## src/rtl/peak_trap_ctrl_if.sv

```systemverilog
// CSR-unit access port shared between the pipeline and the trap sequencer.
// The sequencer is the master; the CSR unit is the slave and returns registered read data.
interface peak_trap_ctrl_if;
  logic [11:0] CSR_ADDR;
  logic        CSR_WE;
  logic [31:0] CSR_WDATA;
  logic [31:0] CSR_WMASK;
  logic [31:0] CSR_RDATA;
  logic        CSR_EXCEPTION;
  logic [11:0] CSR_EXC_CODE;
  logic [31:0] CSR_EXC_ADDR;
  logic [31:0] CSR_EXC_PC;

  modport master (
    output CSR_ADDR, CSR_WE, CSR_WDATA, CSR_WMASK,
    output CSR_EXCEPTION, CSR_EXC_CODE, CSR_EXC_ADDR, CSR_EXC_PC,
    input  CSR_RDATA
  );

  modport slave (
    input  CSR_ADDR, CSR_WE, CSR_WDATA, CSR_WMASK,
    input  CSR_EXCEPTION, CSR_EXC_CODE, CSR_EXC_ADDR, CSR_EXC_PC,
    output CSR_RDATA
  );
endinterface

```

## src/rtl/peak_trap_ctrl.sv

```systemverilog
// Trap sequencer for the PEAK machine-mode CSR unit: drains the pipeline, updates
// mepc/mstatus over the shared CSR port, then issues a PC redirect and flush.
module peak_trap_ctrl #(
  parameter int unsigned DRAIN_MAX = 16
) (
  input  logic             CLK,
  input  logic             RST_N,
  input  logic             EXC_REQ,
  input  logic [11:0]      EXC_CODE,
  input  logic [31:0]      EXC_ADDR,
  input  logic [31:0]      EXC_PC,
  input  logic             MRET_REQ,
  input  logic [31:0]      NEXT_PC,
  input  logic             INTERRUPT,
  input  logic             PIPE_IDLE,
  input  logic [31:0]      HANDLER_PC,
  input  logic [31:0]      EPC,
  input  logic [11:0]      P_CSR_ADDR,
  input  logic             P_CSR_WE,
  input  logic [31:0]      P_CSR_WDATA,
  input  logic [31:0]      P_CSR_WMASK,
  peak_trap_ctrl_if.master csr,
  output logic             STALL,
  output logic             FLUSH,
  output logic             REDIRECT_VALID,
  output logic [31:0]      REDIRECT_PC,
  output logic             DRAIN_TO
);

  typedef enum logic [2:0] {IDLE, DRAIN, RD_ST, WR_ST, REDIR} state_e;
  typedef enum logic [1:0] {KIND_EXC, KIND_INT, KIND_MRET} kind_e;

  localparam logic [7:0]  DRAIN_LAST   = 8'(DRAIN_MAX - 1);
  localparam logic [11:0] CSR_MSTATUS  = 12'h300;
  localparam logic [11:0] CSR_MEPC     = 12'h341;
  localparam logic [31:0] MSTATUS_MASK = 32'h0000_1888;

  state_e      state_q, state_d;
  kind_e       kind_q, kind_d;
  logic [11:0] code_q, code_d;
  logic [31:0] addr_q, addr_d;
  logic [31:0] pc_q, pc_d;
  logic [31:0] next_pc_q, next_pc_d;
  logic [7:0]  cnt_q, cnt_d;
  logic        drain_to_q, drain_to_d;

  logic        req_any;
  logic        drain_exit;
  logic [31:0] mstatus_wdata;
  logic        rdata_unused;

  assign req_any    = EXC_REQ | MRET_REQ | INTERRUPT;
  assign drain_exit = PIPE_IDLE || (cnt_q == DRAIN_LAST);

  assign csr.CSR_EXC_CODE = code_q;
  assign csr.CSR_EXC_ADDR = addr_q;
  assign csr.CSR_EXC_PC   = pc_q;
  assign DRAIN_TO         = drain_to_q;
  assign rdata_unused     = ^{csr.CSR_RDATA[31:8], csr.CSR_RDATA[6:4], csr.CSR_RDATA[2:0]};

  always_ff @(posedge CLK) begin
    if (!RST_N) begin
      state_q    <= IDLE;
      kind_q     <= KIND_EXC;
      code_q     <= '0;
      addr_q     <= '0;
      pc_q       <= '0;
      next_pc_q  <= '0;
      cnt_q      <= '0;
      drain_to_q <= 1'b0;
    end else begin
      state_q    <= state_d;
      kind_q     <= kind_d;
      code_q     <= code_d;
      addr_q     <= addr_d;
      pc_q       <= pc_d;
      next_pc_q  <= next_pc_d;
      cnt_q      <= cnt_d;
      drain_to_q <= drain_to_d;
    end
  end

  // Trap entry stacks MIE into MPIE and enters M-mode; MRET restores MIE from MPIE.
  always_comb begin
    mstatus_wdata = '0;
    if (kind_q == KIND_MRET) begin
      mstatus_wdata[7] = 1'b1;
      mstatus_wdata[3] = csr.CSR_RDATA[7];
    end else begin
      mstatus_wdata[12:11] = 2'b11;
      mstatus_wdata[7]     = csr.CSR_RDATA[3];
    end
  end

  always_comb begin
    state_d           = state_q;
    kind_d            = kind_q;
    code_d            = code_q;
    addr_d            = addr_q;
    pc_d              = pc_q;
    next_pc_d         = next_pc_q;
    cnt_d             = cnt_q;
    drain_to_d        = drain_to_q;
    STALL             = 1'b1;
    FLUSH             = 1'b0;
    REDIRECT_VALID    = 1'b0;
    REDIRECT_PC       = '0;
    csr.CSR_ADDR      = CSR_MSTATUS;
    csr.CSR_WE        = 1'b0;
    csr.CSR_WDATA     = '0;
    csr.CSR_WMASK     = '0;
    csr.CSR_EXCEPTION = 1'b0;

    unique case (state_q)
      IDLE: begin
        STALL         = req_any;
        csr.CSR_ADDR  = P_CSR_ADDR;
        csr.CSR_WE    = P_CSR_WE;
        csr.CSR_WDATA = P_CSR_WDATA;
        csr.CSR_WMASK = P_CSR_WMASK;
        if (req_any) begin
          kind_d    = EXC_REQ ? KIND_EXC : (MRET_REQ ? KIND_MRET : KIND_INT);
          code_d    = EXC_CODE;
          addr_d    = EXC_ADDR;
          pc_d      = EXC_PC;
          next_pc_d = NEXT_PC;
          cnt_d     = '0;
          state_d   = DRAIN;
        end
      end
      DRAIN: begin
        cnt_d = cnt_q + 8'd1;
        if (drain_exit) begin
          drain_to_d = drain_to_q | ~PIPE_IDLE;
          state_d    = RD_ST;
          case (kind_q)
            KIND_EXC: csr.CSR_EXCEPTION = 1'b1;
            KIND_INT: begin
              csr.CSR_WE    = 1'b1;
              csr.CSR_ADDR  = CSR_MEPC;
              csr.CSR_WDATA = next_pc_q;
              csr.CSR_WMASK = 32'hFFFF_FFFF;
            end
            default: ;
          endcase
        end
      end
      RD_ST: state_d = WR_ST;
      WR_ST: begin
        csr.CSR_WE    = 1'b1;
        csr.CSR_WDATA = mstatus_wdata;
        csr.CSR_WMASK = MSTATUS_MASK;
        state_d       = REDIR;
      end
      REDIR: begin
        REDIRECT_VALID = 1'b1;
        FLUSH          = 1'b1;
        REDIRECT_PC    = ((kind_q == KIND_MRET) ? EPC : HANDLER_PC) & ~32'h3;
        state_d        = IDLE;
      end
      default: state_d = IDLE;
    endcase
  end

endmodule

```

## src/flat_wrapper.sv

```systemverilog
// flat-port wrapper written by rule: the top's interface ports become plain ports
module peak_trap_ctrl_flat 
#(
  parameter int unsigned DRAIN_MAX = 16
)
  (CLK, RST_N, EXC_REQ, EXC_CODE, EXC_ADDR, EXC_PC, MRET_REQ, NEXT_PC, INTERRUPT, PIPE_IDLE, HANDLER_PC, EPC, P_CSR_ADDR, P_CSR_WE, P_CSR_WDATA, P_CSR_WMASK, STALL, FLUSH, REDIRECT_VALID, REDIRECT_PC, DRAIN_TO, csr_CSR_ADDR, csr_CSR_WE, csr_CSR_WDATA, csr_CSR_WMASK, csr_CSR_EXCEPTION, csr_CSR_EXC_CODE, csr_CSR_EXC_ADDR, csr_CSR_EXC_PC, csr_CSR_RDATA);
  peak_trap_ctrl_if csr_i ();
  input  logic CLK;
  input  logic RST_N;
  input  logic EXC_REQ;
  input  logic [11:0] EXC_CODE;
  input  logic [31:0] EXC_ADDR;
  input  logic [31:0] EXC_PC;
  input  logic MRET_REQ;
  input  logic [31:0] NEXT_PC;
  input  logic INTERRUPT;
  input  logic PIPE_IDLE;
  input  logic [31:0] HANDLER_PC;
  input  logic [31:0] EPC;
  input  logic [11:0] P_CSR_ADDR;
  input  logic P_CSR_WE;
  input  logic [31:0] P_CSR_WDATA;
  input  logic [31:0] P_CSR_WMASK;
  output logic STALL;
  output logic FLUSH;
  output logic REDIRECT_VALID;
  output logic [31:0] REDIRECT_PC;
  output logic DRAIN_TO;
  output wire logic [$bits(csr_i.CSR_ADDR)-1:0] csr_CSR_ADDR;
  output wire logic [$bits(csr_i.CSR_WE)-1:0] csr_CSR_WE;
  output wire logic [$bits(csr_i.CSR_WDATA)-1:0] csr_CSR_WDATA;
  output wire logic [$bits(csr_i.CSR_WMASK)-1:0] csr_CSR_WMASK;
  output wire logic [$bits(csr_i.CSR_EXCEPTION)-1:0] csr_CSR_EXCEPTION;
  output wire logic [$bits(csr_i.CSR_EXC_CODE)-1:0] csr_CSR_EXC_CODE;
  output wire logic [$bits(csr_i.CSR_EXC_ADDR)-1:0] csr_CSR_EXC_ADDR;
  output wire logic [$bits(csr_i.CSR_EXC_PC)-1:0] csr_CSR_EXC_PC;
  input wire logic [$bits(csr_i.CSR_RDATA)-1:0] csr_CSR_RDATA;
  assign csr_CSR_ADDR = csr_i.CSR_ADDR;
  assign csr_CSR_WE = csr_i.CSR_WE;
  assign csr_CSR_WDATA = csr_i.CSR_WDATA;
  assign csr_CSR_WMASK = csr_i.CSR_WMASK;
  assign csr_CSR_EXCEPTION = csr_i.CSR_EXCEPTION;
  assign csr_CSR_EXC_CODE = csr_i.CSR_EXC_CODE;
  assign csr_CSR_EXC_ADDR = csr_i.CSR_EXC_ADDR;
  assign csr_CSR_EXC_PC = csr_i.CSR_EXC_PC;
  assign csr_i.CSR_RDATA = csr_CSR_RDATA;
  peak_trap_ctrl #(.DRAIN_MAX(DRAIN_MAX)) u_core (.CLK(CLK), .RST_N(RST_N), .EXC_REQ(EXC_REQ), .EXC_CODE(EXC_CODE), .EXC_ADDR(EXC_ADDR), .EXC_PC(EXC_PC), .MRET_REQ(MRET_REQ), .NEXT_PC(NEXT_PC), .INTERRUPT(INTERRUPT), .PIPE_IDLE(PIPE_IDLE), .HANDLER_PC(HANDLER_PC), .EPC(EPC), .P_CSR_ADDR(P_CSR_ADDR), .P_CSR_WE(P_CSR_WE), .P_CSR_WDATA(P_CSR_WDATA), .P_CSR_WMASK(P_CSR_WMASK), .csr(csr_i), .STALL(STALL), .FLUSH(FLUSH), .REDIRECT_VALID(REDIRECT_VALID), .REDIRECT_PC(REDIRECT_PC), .DRAIN_TO(DRAIN_TO));
endmodule
```

## config.mk

```make
export PLATFORM = asap7
export DESIGN_NAME = peak_trap_ctrl_flat
export DESIGN_NICKNAME = d
export VERILOG_FILES = /design/src/rtl/peak_trap_ctrl_if.sv /design/src/rtl/peak_trap_ctrl.sv /design/src/flat_wrapper.sv
export SDC_FILE = /design/constraint.sdc
export NUM_CORES = 1
export LEC_CHECK = 0
export BUFFER_PORTS_ARGS = -buffer_cell BUFx4_ASAP7_75t_R
export CORE_ASPECT_RATIO = 0.8
export CORE_MARGIN = 1
export CORE_UTILIZATION = 45
export CORNER = BC
export CTS_CLUSTER_DIAMETER = 5
export DETAILED_ROUTE_END_ITERATION = 8
export GPL_ROUTABILITY_DRIVEN = 0
export PLACE_DENSITY = 0.93
export REMOVE_ABC_BUFFERS = 1
export SLEW_MARGIN = 20
export SYNTH_ARGS = -nofsm -noshare
export SYNTH_HDL_FRONTEND = slang
export SYNTH_SLANG_ARGS = --single-unit
```

## constraint.sdc

```tcl
# times in ps, capacitances in fF
create_clock -name CLK -period 230 [get_ports CLK]
set_input_delay 69 -clock CLK [delete_from_list [all_inputs] [get_ports CLK]]
set_output_delay 69 -clock CLK [all_outputs]
set_load 2 [all_outputs]
```

* Word level (Yosys, flattened, before mapping) *
Cells that the tools add are included.

storage, ports and cells
  flip-flop bits (word level) = 122
  bits of input ports = 287
  output and inout bits = 190
  logic and storage cells = 59

operators by class
  add/sub/neg operators = 1
  eq/ne operators = 9
  multiplexer cells = 29
  bitwise operators = 4
  reduce and logical (&&, ||, !) cells = 8

operators by type and width
  cell                   number
  $mux W32               6
  $pmux W32 S3           2
  $pmux W12 S2           1
  $pmux W8 S2            1
  $mux W12               1
  $pmux W3 S4            1
  $mux W1                9
  $add A8 B1 Y8 const B  1
  $eq A8 B4 Y1 const B   1
  $mux W8                1
  $reduce_and A2 Y1      4
  $mux W7                1
  $eq A3 B2 Y1 const B   2
  $mux W2                3
  $mux W3                2
  $ne A2 B1 Y1 const B   2
  $eq A3 B1 Y1 const B   1
  $eq A3 B3 Y1 const B   1
  $logic_not A3 Y1       1
  $or A1 B1 Y1           3
  $pmux W1 S3            1
  $eq A2 B1 Y1 const B   1
  $eq A2 B2 Y1 const B   1
  $logic_not A2 Y1       1
  3 further kinds        3

* Longest topological paths before layout *
  depth in word-level cells = 4
  gate-level depth with buffers = 6
  depth with buffers taken out = 4

* Least setup slack after synthesis *
Ideal clock, no wire load.

  path type = register to output
  start point = register u_core.state_q[1]
  end point = output port csr_CSR_WDATA[11]
  arrival time = 152.8 ps
  data required time = 161.0 ps
  path slack = 8.2 ps
  stages on the path, launching flop included = 5
  buffers on the path = 2
  cells stage by stage = DFFHQNx1 -> AND3x4 -> BUFx2 -> BUFx2 -> AO222x2

on the way
  longest elaborated chain between the ends = 2
  elaborated cells between the ends (all ways) = 4
  those cells by class = eq/ne (2); mux (1); reduce/logical (1)

ends and longest elaborated chain
  item                                  RTL line               source
  start: declaration                    peak_trap_ctrl.sv:38   state_e state_q, state_d;
  start signal: assignment              peak_trap_ctrl.sv:72   state_q <= state_d;
  $eq A3 B2 Y1 (tied with other cells)  peak_trap_ctrl.sv:114  unique case (state_q)
  $pmux W32 S3 *                        peak_trap_ctrl.sv:114
  end: declaration                      flat_wrapper.sv:31     output wire logic [$bits(csr_i.CSR_WDATA)-1:0] csr_CSR_WDATA;

Every way passes the cells marked *; elsewhere a longest branch is shown, timed or not.

* Worst setup path in the final report *
  start point = register u_core.state_q[2]
  end point = output port csr_CSR_WDATA[24]

The elaborated chain is that of the path after synthesis.

==> impl_metrics.json <==
{
  "status": "finished with violations",
  "violations": "negative setup slack",
  "worst_pin_slew_ps": 86.7,
  "pin_count": 477,
  "vias": 10200,
  "cts_buffer_depth": 2,
  "die_h_um": 14.8,
  "yosysUniqueCellTypes": 32,
  "cts_tree": "done",
  "drv_slew": 0,
  "setup_ws_ps": -65.0,
  "seq_area_frac_synth": 0.384,
  "numCtsBuffers": 17,
  "top_usage_layer": "M3",
  "max_freq_mhz": 3390,
  "end_kind": "output port",
  "rows": 47,
  "worstPathArrival_ps": 226,
  "hold_class": "primary input to flop",
  "avgSynthCellArea_um2": 0.119,
  "grt_pass1_vias": 9426,
  "powerDensity_mw_per_mm2": 20300,
  "numClockSinks": 122,
  "clockRootBuffer": "BUFx4",
  "grt_overflow": 0,
  "dr_wl_m3_um": 1680,
  "wirelength_um": 3680,
  "drt-wirelength-per-cell_um": 2.70,
  "finalSetupViolations": 111,
  "min_period_ps": 295,
  "diodes": 0,
  "synth_comb_area_leader": "compound AO/OA/AOI/OAI gates",
  "firstDrtPassIters": 4,
  "die_width_um": 18.0,
  "numPortBuffers": 440,
  "worstPathRequired_ps": 161,
  "relSlewSlack": 0.729,
  "grtUsagem2": 0.275,
  "path_clk_slew_ps": 14,
  "worstSetupPathType": "flop to output port",
  "drt-m2-wl_um": 1030,
  "finalHoldViolCount": 0,
  "finalPower_mw": 3.18,
  "setup-tns-final_ps": -6350,
  "leakage_nw": 111,
  "synthXorXnorAreaFrac": 0,
  "dp_hpwl_um": 2480,
  "clock_skew_ps": 3.41,
  "synthCells": 781,
  "synth-simple-area-share": 0.108,
  "syn2layout_area_growth_pct": 69.3,
  "layout_commonest_cell": "BUFx4",
  "use_m3": 0.287,
  "ys_warn_count": 1,
  "coreArea_um2": 203,
  "worst-path-max-fanout": 7,
  "grt_pass1_wl_um": 5070,
  "drc": 0,
  "final_cell_mix": "BUFx4 (344), AO21x1 (181), INVx1 (125), DFFHQNx1 (122), OA211x2 (112)",
  "fin_util": 0.774,
  "grt_max_degree": 69,
  "vias_per_cell": 7.51,
  "track_usage": 0.150,
  "clock_latency_ps": 62,
  "dr_wl_m4_um": 734,
  "netlist_area_um2": 92.7,
  "cts.htree.levels": 4,
  "synth_compound_area_frac": 0.374,
  "max_cap_violations": 0,
  "peakVddDrop_uv": 7220,
  "start_util": 0.457,
  "grt_util_m4": 0.116,
  "ys_seq_elements": 122,
  "dieArea_um2": 268,
  "fin_crit_sh": 1.28,
  "synthAdderAreaFrac": 0,
  "drtIter0Drc": 416,
  "cp-start-kind": "flop",
  "rsz0062_at_grt": "yes",
  "ant_nets": 0,
  "drive_gt1_frac": 0.588,
  "fin_nets": 1544
}
[registers in the layout (all words and copies together), names as in the netlist]
name	cells
u_core.state_q	3
u_core.csr.CSR_EXC_ADDR	32
u_core.next_pc_q	32
u_core.DRAIN_TO	1
u_core.cnt_q	8
u_core.csr.CSR_EXC_CODE	12
u_core.kind_q	2
u_core.csr.CSR_EXC_PC	32
[final timing paths]
path / from / slack [ps] / depth (start not counted) / to
worst max-delay path: u_core.state_q[2]$_SDFFE_PN0P_ / -65 / 6 / csr_CSR_WDATA[24]
worst min-delay path: EXC_ADDR[17] / 30 / 2 / u_core.csr.CSR_EXC_ADDR[17]$_SDFFE_PN0P_
worst max register to register: u_core.state_q[2]$_SDFFE_PN0P_ / 6 / 7 / u_core.next_pc_q[3]$_SDFFE_PN0P_
worst min register to register: u_core.DRAIN_TO$_SDFFE_PN0P_ / 37 / 1 / u_core.DRAIN_TO$_SDFFE_PN0P_
[cell type report]
class	count	area, um^2
tie cells	2	0.0875
well taps	94	2.74
clock buffers	20	4.36
inverters	126	5.53
flip-flops and latches	122	35.6
clock inverters	12	2.23
repair buffers	539	60.6
multi-input cells	449	45.9
fillers	791	45.8
[power breakdown]
part	total, mW	internal (mW)	leakage, nW	switching [mW]
combinational	1.19	0.708	86.1	0.487
sequential	0.972	0.941	19.6	0.0308
clock	1.01	0.584	5.37	0.430
total	3.18	2.23	111	0.948
[cell usage after synthesis]
cell	number	area, um^2
AO21x1	181	15.8
INVx1	126	5.51
DFFHQNx1	122	35.6
OA211x2	112	13.1
BUFx2	57	4.16
AND2x2	42	3.67
AND3x1	39	3.41
AO32x1	31	3.62
BUFx3	19	1.66
BUFx6f	7	1.02
OR3x1	7	0.612
AND4x1	4	0.408
NAND2x1	4	0.350
OA21x2	4	0.408
OAI21x1	3	0.350
OR5x1	3	0.350
AND2x4	2	0.292
AND4x2	2	0.233
AO222x2	2	0.350
AOI21x1	2	0.233
AND3x4	1	0.204
AO21x2	1	0.102
AO221x1	1	0.146
AO22x1	1	0.131
AO31x2	1	0.233
AOI211x1	1	0.175
BUFx4f	1	0.117
NOR2x1	1	0.0875
NOR3x1	1	0.160
OR4x1	1	0.102
OR4x2	1	0.117
TIELOx1	1	0.0437
[cells by family (layout without fill, tap and decap cells)]
logic type             Yosys count  count (layout)
AOI/OAI and AO/OA              340             340
buffers and inverters          210             697
DFF                            122             122
and+or+nand+nor                108             109
other                            1               2
[routing by layer]
layer,vias up,part of all wire
M3,1133,0.46
M5,0,0.064
M1,3693,-
M7,-,0
M4,258,0.20
M2,5165,0.28
M6,0,0
[stage by stage]
stage	setup slack, ps	hold WS (ps)	instances	area [um^2]
6_report	-65.0	29.9	1364	157
3_3_place_gp	-24.8	36.4	1293	140
2_1_floorplan	-412	35.2	698	85.8
4_1_cts	-64.5	28.8	1345	153
5_1_grt	-72.4	27.1	1364	157
3_5_place_dp	-25.3	36.8	1293	140
[timing repair]
action	4_1_cts	5_1_grt
hold endpoints to repair	0	0
pin swaps	26	34
setup buffers	9	12
cloned	11	8
hold buffers	0	0
gates resized for setup	152	79
endpoints found under the setup margin	123	120
[critical path, cell delays in order (launching register included)]
cell and delay, ps:
DFFHQNx1 40, BUFx3 21, AND3x4 23, BUFx6f 16
BUFx12f 17, AO32x1 25, BUFx4f 15
No activity file was read; power rests on OpenSTA's default activity.
